### src/rtl/rainbow_pkg.sv
// Colour wheel definitions shared by the hue sequencer and the blur driver.
// Colours are active-low RGB: bit2 = R, bit1 = B, bit0 = G.
package rainbow_pkg;

    localparam int N_BASE = 6;

    localparam logic [2:0] RED     = 3'b011;
    localparam logic [2:0] YELLOW  = 3'b010;
    localparam logic [2:0] GREEN   = 3'b110;
    localparam logic [2:0] CYAN    = 3'b100;
    localparam logic [2:0] BLUE    = 3'b101;
    localparam logic [2:0] MAGENTA = 3'b001;

    typedef enum logic {
        S_OFFER = 1'b0,
        S_WAIT  = 1'b1
    } seq_state_t;

    // Base colour for wheel position 0..5; out-of-range indices fall back to RED.
    function automatic logic [2:0] wheel_color(input logic [2:0] idx);
        case (idx)
            3'd0:    wheel_color = RED;
            3'd1:    wheel_color = YELLOW;
            3'd2:    wheel_color = GREEN;
            3'd3:    wheel_color = CYAN;
            3'd4:    wheel_color = BLUE;
            3'd5:    wheel_color = MAGENTA;
            default: wheel_color = RED;
        endcase
    endfunction

    // Next wheel position, wrapping after the last base colour.
    function automatic logic [2:0] next_idx(input logic [2:0] idx);
        if (idx == 3'(N_BASE - 1)) next_idx = 3'd0;
        else                       next_idx = idx + 3'd1;
    endfunction

endpackage

### src/rtl/rainbow_hue_seq_step_timer.sv
// Step pacing counter: counts enabled cycles and flags the last one of a step.
module step_timer #(
    parameter int STEP_TICKS = 240000
) (
    input  logic clk,
    input  logic rst_n,
    input  logic clear,
    input  logic enable,
    output logic done
);

    localparam int TW = (STEP_TICKS > 1) ? $clog2(STEP_TICKS) : 1;
    localparam logic [TW-1:0] LAST = TW'(STEP_TICKS - 1);

    logic [TW-1:0] cnt;

    // Count enabled cycles; restart from zero on clear or after the last tick.
    always_ff @(posedge clk) begin
        if (!rst_n) begin
            cnt <= '0;
        end else if (clear) begin
            cnt <= '0;
        end else if (enable) begin
            if (cnt == LAST) cnt <= '0;
            else             cnt <= cnt + TW'(1);
        end
    end

    assign done = (cnt == LAST) && enable;

endmodule

### src/rtl/rainbow_hue_seq.sv
// Hue sequencer: walks the six-colour wheel and offers each blend step
// {past colour, future colour, past bias} to the blur driver over valid/ready.
//
//  state   | meaning
//  --------+-------------------------------------------------------------
//  S_OFFER | step_valid high, outputs frozen until the driver takes them
//  S_WAIT  | step_valid low, timer runs while enable is high
module rainbow_hue_seq
    import rainbow_pkg::*;
#(
    parameter int TICKS_PER_US = 12,
    parameter int STEP_US      = 20000,
    parameter int STEP_TICKS   = TICKS_PER_US * STEP_US,
    parameter int N_STEPS      = 50,
    parameter int BW           = $clog2(N_STEPS + 1)
) (
    input  logic          clk,
    input  logic          rst_n,
    input  logic          enable,
    input  logic          step_ready,
    output logic          step_valid,
    output logic [2:0]    p_color,
    output logic [2:0]    f_color,
    output logic [BW-1:0] p_bias,
    output logic [2:0]    base_idx,
    output logic          cycle_done
);

    localparam logic [BW-1:0] BIAS_MAX = BW'(N_STEPS);

    seq_state_t state;
    logic       accept;
    logic       tick_en;
    logic       tick_done;
    logic [2:0] idx_next;

    assign accept   = (state == S_OFFER) && step_valid && step_ready;
    assign tick_en  = (state == S_WAIT) && enable;
    assign idx_next = next_idx(base_idx);

    step_timer #(
        .STEP_TICKS (STEP_TICKS)
    ) u_timer (
        .clk    (clk),
        .rst_n  (rst_n),
        .clear  (accept),
        .enable (tick_en),
        .done   (tick_done)
    );

    // Offer/wait sequencing with the bias/hue advance on the wait->offer edge.
    always_ff @(posedge clk) begin
        if (!rst_n) begin
            state      <= S_OFFER;
            step_valid <= 1'b1;
            base_idx   <= 3'd0;
            p_color    <= RED;
            f_color    <= YELLOW;
            p_bias     <= BIAS_MAX;
            cycle_done <= 1'b0;
        end else begin
            cycle_done <= 1'b0;
            case (state)
                S_OFFER: begin
                    if (accept) begin
                        state      <= S_WAIT;
                        step_valid <= 1'b0;
                    end
                end
                S_WAIT: begin
                    if (tick_done) begin
                        state      <= S_OFFER;
                        step_valid <= 1'b1;
                        if (p_bias > BW'(1)) begin
                            p_bias <= p_bias - BW'(1);
                        end else begin
                            // Bias 0 would equal the next base at full bias, so move on instead.
                            p_bias     <= BIAS_MAX;
                            base_idx   <= idx_next;
                            p_color    <= wheel_color(idx_next);
                            f_color    <= wheel_color(next_idx(idx_next));
                            cycle_done <= (base_idx == 3'(N_BASE - 1));
                        end
                    end
                end
                default: begin
                    state      <= S_OFFER;
                    step_valid <= 1'b1;
                end
            endcase
        end
    end

endmodule

### config.mk
export PLATFORM = ihp-sg13g2
export DESIGN_NAME = rainbow_hue_seq
export DESIGN_NICKNAME = d
export VERILOG_FILES = /design/src/rtl/rainbow_pkg.sv /design/src/rtl/rainbow_hue_seq_step_timer.sv /design/src/rtl/rainbow_hue_seq.sv
export SDC_FILE = /design/constraint.sdc
export NUM_CORES = 1
export LEC_CHECK = 0
export BUFFER_PORTS_ARGS = -buffer_cell sg13g2_buf_4
export CAP_MARGIN = 20
export CORE_MARGIN = 20
export CORE_UTILIZATION = 52
export DETAILED_ROUTE_END_ITERATION = 8
export MAX_ROUTING_LAYER = Metal4
export PLACE_DENSITY = 0.77
export REMOVE_ABC_BUFFERS = 1
export SYNTH_ARGS = -nofsm -noshare
export SYNTH_HDL_FRONTEND = slang
export SYNTH_SLANG_ARGS = --single-unit
### constraint.sdc
create_clock -name clk -period 1.25 [get_ports clk]
set_input_delay 0.125 -clock clk [delete_from_list [all_inputs] [get_ports clk]]
set_output_delay 0.125 -clock clk [all_outputs]
set_load 0.05 [all_outputs]
==> results by group, run 1 <==
Floorplanning
  • Initial core utilization: 0.553
  • Die width: 120 um
  • Ports: 21
  • Die area: 14400 sq um
  • Num rows: 20
  • Well Taps: 0
  • Placeable Area: 6020 sq um
  • Die height: 120 um

Job
  • Max-Cap Viols: 0

STA
  • Clock skew after layout: 0.00734 ns
  • Final setup fails: 3
  • Final min period: 1.28 ns
  • Final TNS setup: -0.0520 ns
  • Worst-Margin Slew: 0.215 ns
  • FMAX: 778 MHz
  • Worst Setup Slack, final: -0.0345 ns
  • RSZ-0062 raised after global routing: true
  • Hold slack: 0.0559 ns
  • Tcrit/Tclk final: 1.03
  • Max-fanout violation count: 0
  • Final Hold Viols: 0
  • Slew HR: 0.914
  • Max Slew Vio Count: 0

Finish
  • Area Growth Syn to Fin: 29.3%
  • Final #Nets: 290
  • N_diodes: 0
  • Filler instances: 286
  • Share of cells above drive strength 1: 0.170
  • Post-Layout Cell Count: 288
  • Multi-input gate area: 1510 sq um
  • Register area: 1770 sq um
  • Final Instance Area: 4310 sq um

Global routing
  • All-Layer GR Usage: 0.0797
  • Overflow after GRT: 0
  • First-pass GRT wire length: 8970 um
  • Initial antenna violation count: 0
  • Largest net degree at the start of global routing: 9
  • Vias in the first global route: 1547

Setup path
  • Levels on crit path: 7
  • Max FO, Critical Path: 8
  • Reg2reg path depth: 7
  • Cell mode on critical path: buf_1
  • CP arrival: 1.39 ns
  • CP endpoint kind: flip-flop
  • WS Path Type: flip-flop to flip-flop
  • CP bufs+invs: 2
  • CP top delay family: simple AND/OR/NAND/NOR gates
  • Max stage delay cell, worst path: and4_2
  • Critical Path RT: 1.35 ns
  • Critical Path Source Type: flip-flop
  • Slowest stage delay, CP: 0.27 ns
  • Critical path, cell by cell: nand4_1, buf_1, nor4_2, and4_2, buf_1, a21o_1, a21oi_1

Power and ir drop
  • Sw Ratio: 0.147
  • Gate power share: 0.027
  • Flop pwr share: 0.719
  • Total power: 2.14 mW
  • Clock share of power: 0.254
  • Int Power: 1.82 mW
  • Power density cells: 496 nW/um^2
  • P_sw: 0.314 mW
  • VDD IR max: 6580 uV
  • Leakage: 127 nW

Route
  • WL/cell: 19.2 um
  • Wl on Metal2: 3150 um
  • # DRC: 0
  • Antenna Nets Post-Route: 0
  • Metal3 wire length: 2200 um
  • Vias post-DR: 1484
  • Drt first pass iters: 4
  • Post-Route WL: 5520 um
  • Metal4 Wirelength: 161 um
  • Vias per inst: 5.15
  • DR iter-0 viols: 62

Clock network
  • Clock Latency Late Sink: 0.23 ns
  • Sink Count: 36
  • Hold_buf cts: 0
  • H-Tree Depth: 3
  • Clock tree root buffer cell: buf_4
  • Reg clk slew, reported paths: 0.04 ns
  • CTS tree: built
  • Clk buf depth: 2
  • Cts bufs inserted: 9

Outcome
  • Failing checks: setup timing
  • Status: finished, violations left

Yosys
  • Post-synth top area cell: dfrbpq_1
  • Gate count after technology mapping: 189
  • Synth top area share: 0.530
  • Synth warnings: 1
  • Synthesized area: 3330 sq um
  • Mean Syn Cell Area: 17.6 sq um
  • Most numerous cell in the Yosys netlist: dfrbpq_1
  • Synth Register Bits: 36
  • Most used flip-flop cell after synthesis: dfrbpq_1
  • Post-synth top cells: dfrbpq_1 (36), nor2_1 (25), nand2_1 (16), xnor2_1 (12)
  • Post-synthesis cell type count: 31
  • Synth area leaders: dfrbpq_1 (53%), nor2_1 (5.4%), xnor2_1 (5.2%), xor2_1 (3.9%), nand2_1 (3.5%)
  • Seq/Total Area, Yosys: 0.530

Placement
  • Placed Instance Area: 4060 sq um
  • Post-placement cell count: 271
  • IO Port Bufs: 20
  • DPL Wire Length: 4120 um
  • Final GP Congestion: 0.582

Worst hold path
  • Hold depth: 2
  • Min-Delay Path Class: primary input to flip-flop
[layout by cell type, fill, tap and decap left out, types with 2 or more instances in the layout]
cell type	synthesis	final
buf_2	0	5
nand4_1	7	7
buf_1	3	29
nor3_1	5	4
xnor2_1	12	12
nand3_1	8	8
or2_1	5	5
nand2_1	16	15
and3_1	2	2
a21oi_1	10	10
buf_4	0	29
and4_1	2	2
a21o_1	4	4
mux2_1	3	3
nand2b_1	10	10
nor4_2	3	6
inv_1	7	11
nor3_2	1	2
o21ai_1	5	5
tiehi	1	36
dfrbpq_1	36	35
nor2_1	25	25
nor2b_1	2	2
nor4_1	5	2
xor2_1	9	9
[metrics by stage]
step	util	setup slack [ns]
2_1_floorplan	-	0.0130
3_3_place_gp	0.673	0.0246
3_5_place_dp	0.673	-0.00638
4_1_cts	0.699	0.000603
5_1_grt	0.715	-0.102
6_report	0.715	-0.0345
[flip-flops by register name (all words and copies together) (netlist names)]
signal and cells:
state 1, step_valid 1, p_bias 6, u_timer.cnt 18, p_color 3, f_color 3
cycle_done 1, base_idx 3
[routing by layer]
layer   track usage  share of wire
Metal5            -              0
Metal4            0          0.029
Metal3       0.0844           0.40
Metal2        0.153           0.57
[cell type report]
| type | count | share of cell area |
|---|---|---|
| Multi-Input combinational cell | 140 | 0.351 |
| Tie cell | 36 | 0.0607 |
| Inverter | 8 | 0.0105 |
| Sequential cell | 36 | 0.410 |
| Timing Repair Buffer | 55 | 0.132 |
| Clock inverter | 4 | 0.00506 |
| Clock buffer | 9 | 0.0303 |
[final timing paths]
check                               startpoint          end  slack [ns]
worst min register to register      f_color[2]   f_color[2]        0.32
worst max register to register  u_timer.cnt[6]  base_idx[2]       -0.03
worst max-delay path            u_timer.cnt[6]  base_idx[2]       -0.03
worst min-delay path                     rst_n    p_bias[4]        0.06
[cell families (layout without fill, tap and decap cells)]
group / after synthesis / in the layout / share of synthesized area
xor+xnor: 21 / 21 / 0.0916
compound gates: 19 / 19 / 0.0561
other cells: 1 / 36 / 0.00218
mux: 3 / 3 / 0.0163
buf+inv: 12 / 76 / 0.0272
simple gates: 97 / 97 / 0.277
flops: 36 / 36 / 0.530
[power by group through the flow]
stage / clock, mW / sequential [mW] / combinational, mW
final: 0.543 / 1.54 / 0.0588
after global routing: 0.623 / 1.53 / 0.0669
after CTS: 0.563 / 1.53 / 0.0573
after detailed placement: 0 / 1.55 / 0.0569
after global placement: 0 / 1.55 / 0.0563
after floorplan: 0 / 1.56 / 0.0274
[timing repair]
item	in CTS	in global routing
resized for setup	0	11
setup buffers	0	4
setup endpoints to repair	0	21
No activity file was read; power rests on OpenSTA's default activity.
==> inputs of run 2 (changes only) <==
GPL_TIMING_DRIVEN = 0   (was not set)
==> results by group, run 2 (synthesized netlist as in run 1, its figures left out) <==
Clock network
  • Hold_buf cts: 0 (unchanged)
  • Reg clk slew, reported paths: 0.04 ns (about the same)
  • Clock tree root buffer cell: buf_4 (unchanged)
  • Sink Count: 36 (unchanged)
  • Clk buf depth: 2 (unchanged)
  • H-Tree Depth: 3 (unchanged)
  • Cts bufs inserted: 9 (unchanged)
  • Clock Latency Late Sink: 0.22 ns (was 0.23 ns)
  • CTS tree: built (unchanged)

Finish
  • Final #Nets: 283 (was 290)
  • Reg with most FFs: u_timer.cnt (unchanged)
  • Share of cells above drive strength 1: 0.214 (was 0.170)
  • Leading registers by flop count: u_timer.cnt x18, p_bias x6 (unchanged)
  • Max reg flops: 18 (unchanged)
  • Most common cell after layout, fill and taps aside: tiehi (unchanged)
  • Area Growth Syn to Fin: 29.1% (was 29.3%)
  • Most frequent cells in the layout: tiehi (36), dfrbpq_1 (30), buf_4 (30) (was tiehi (36), dfrbpq_1 (35), buf_4 (29), buf_1 (29), nor2_1 (25))
  • Util after Layout: 0.714 (was 0.715)
  • N_diodes: 0 (unchanged)

Setup path
  • Critical Path Source Type: flip-flop (unchanged)
  • Critical path, cell by cell: nand3_1, buf_1, nor4_2, and4_2, buf_8, mux2_1, nand2b_1 (was nand4_1, buf_1, nor4_2, and4_2, buf_1, a21o_1, a21oi_1)
  • CP endpoint kind: flip-flop (unchanged)
  • CP top delay family: simple AND/OR/NAND/NOR gates (unchanged)
  • Max FO, Critical Path: 3 (was 8)
  • Critical Path RT: 1.35 ns (about the same)
  • CP arrival: 1.35 ns (was 1.39 ns)
  • CP bufs+invs: 2 (unchanged)
  • Slowest stage delay, CP: 0.24 ns (was 0.27 ns)
  • WS Path Type: flip-flop to flip-flop (unchanged)
  • Max stage delay cell, worst path: and4_2 (unchanged)

Global routing
  • Overflow after GRT: 0 (unchanged)
  • All-Layer GR Usage: 0.0754 (was 0.0797)
  • Largest net degree at the start of global routing: 9 (unchanged)
  • Vias in the first global route: 1446 (was 1547)
  • Initial antenna violation count: 0 (unchanged)
  • First-pass GRT wire length: 8440 um (was 8970 um)

Power and ir drop
  • Int Power: 1.82 mW (about the same)
  • Sw Ratio: 0.148 (was 0.147)
  • Clock share of power: 0.254 (about the same)
  • VDD IR max: 5230 uV (was 6580 uV)
  • Total power: 2.14 mW (about the same)
  • Leakage: 127 nW (about the same)
  • Gate power share: 0.026 (was 0.027)
  • Power density cells: 498 nW/um^2 (was 496 nW/um^2)
  • P_sw: 0.316 mW (was 0.314 mW)
  • Flop pwr share: 0.719 (about the same)

Floorplanning
  • Num rows: 20 (unchanged)
  • Ports: 21 (unchanged)
  • Die area: 14400 sq um (unchanged)
  • Die height: 120 um (unchanged)
  • Well Taps: 0 (unchanged)
  • Placeable Area: 6020 sq um (unchanged)
  • Die width: 120 um (unchanged)
  • Initial core utilization: 0.553 (unchanged)

STA
  • RSZ-0062 raised after global routing: true (unchanged)
  • Max Slew Vio Count: 0 (unchanged)
  • Clock skew after layout: 0.00408 ns (was 0.00734 ns)
  • Tcrit/Tclk final: 0.998 (was 1.03)
  • Final min period: 1.25 ns (was 1.28 ns)
  • FMAX: 802 MHz (was 778 MHz)
  • Max-fanout violation count: 0 (unchanged)
  • Final setup fails: 0 (was 3)
  • Worst-Margin Slew: 0.234 ns (was 0.215 ns)
  • Final Hold Viols: 0 (unchanged)
  • Slew HR: 0.907 (was 0.914)

Route
  • Metal4 Wirelength: 170 um (was 161 um)
  • WL/cell: 19.8 um (was 19.2 um)
  • # DRC: 0 (unchanged)
  • Vias per inst: 5.32 (was 5.15)
  • Post-Route WL: 5560 um (was 5520 um)
  • Drt first pass iters: 4 (unchanged)
  • Metal3 wire length: 2290 um (was 2200 um)
  • Wl on Metal2: 3100 um (was 3150 um)
  • Vias post-DR: 1494 (was 1484)
  • Antenna Nets Post-Route: 0 (unchanged)
  • DR iter-0 viols: 47 (was 62)

Outcome
  • Status: complete, no violations (was finished, violations left)

Placement
  • IO Port Bufs: 20 (unchanged)
  • Final GP Congestion: 0.580 (was 0.582)
  • DPL Wire Length: 3830 um (was 4120 um)

Worst hold path
  • Min-Delay Path Class: primary input to flip-flop (unchanged)

Job
  • Max-Cap Viols: 0 (unchanged)
## run 2: worst paths after layout
| check | from | endpoint | slack (ns) | depth (start not counted) |
|---|---|---|---|---|
| max | u_timer.cnt[4] | p_color[1] | 0.002 | 7 |
| min | rst_n | p_color[1] | 0.06 | 2 |
| max reg2reg | u_timer.cnt[4] | p_color[1] | 0.002 | 7 |
| min reg2reg | f_color[0] | f_color[0] | 0.30 | 2 |
## run 2: area by class of cell
type,instances,area (sq um)
clock buffer,9,131
fill,288,1730
clock inverter,4,21.8
inverter,8,45.4
timing repair buffer,48,543
tie,36,261
multi-input combinational,140,1520
sequential,36,1770
## run 2: metrics by stage
stage | std cells | hold WS [ns] | setup TNS, ns | setup WS (ns) | area, sq um
final | 281 | 0.0634 | 0 | 0.00249 | 4300
after global routing | 281 | 0.0402 | -0.447 | -0.0558 | 4300
after CTS | 269 | 0.0533 | -0.00130 | -0.00130 | 4140
after detailed placement | 248 | 0.286 | -3.74 | -0.260 | 3890
after global placement | 240 | 0.296 | -2.49 | -0.171 | 3830
after floorplan | 220 | 0.190 | 0 | 0.0130 | 3540
## run 2: layer usage
layer | track usage | vias to the layer above | share of wire
Metal4 | 0 | 0 | 0.031
Metal2 | 0.144 | 649 | 0.56
Metal5 | - | - | 0
Metal3 | 0.0804 | 26 | 0.41
Metal1 | - | 819 | -
## run 2: timing repair
item / 4_1_cts / 5_1_grt
resized for setup: 8 / 15
setup buffers: 8 / 13
setup endpoints to repair: 27 / 23
pin swaps: 6 / 14
endpoints found under the hold margin: 0 / 0
## run 2: worst reg2reg max path: stages, from the launching register on
cell      delay [ns]
dfrbpq_2        0.20
nand3_1         0.12
buf_1           0.11
nor4_2          0.14
and4_2          0.24
buf_8           0.09
mux2_1          0.15
nand2b_1        0.08
## run 2: power groups by stage
stage | logic [mW] | clock network [mW] | registers, mW
after global placement | 0.0497 | 0 | 1.56
after global routing | 0.0623 | 0.614 | 1.54
final | 0.0558 | 0.545 | 1.54
after floorplan | 0.0274 | 0 | 1.56
after CTS | 0.0531 | 0.562 | 1.54
after detailed placement | 0.0529 | 0 | 1.56
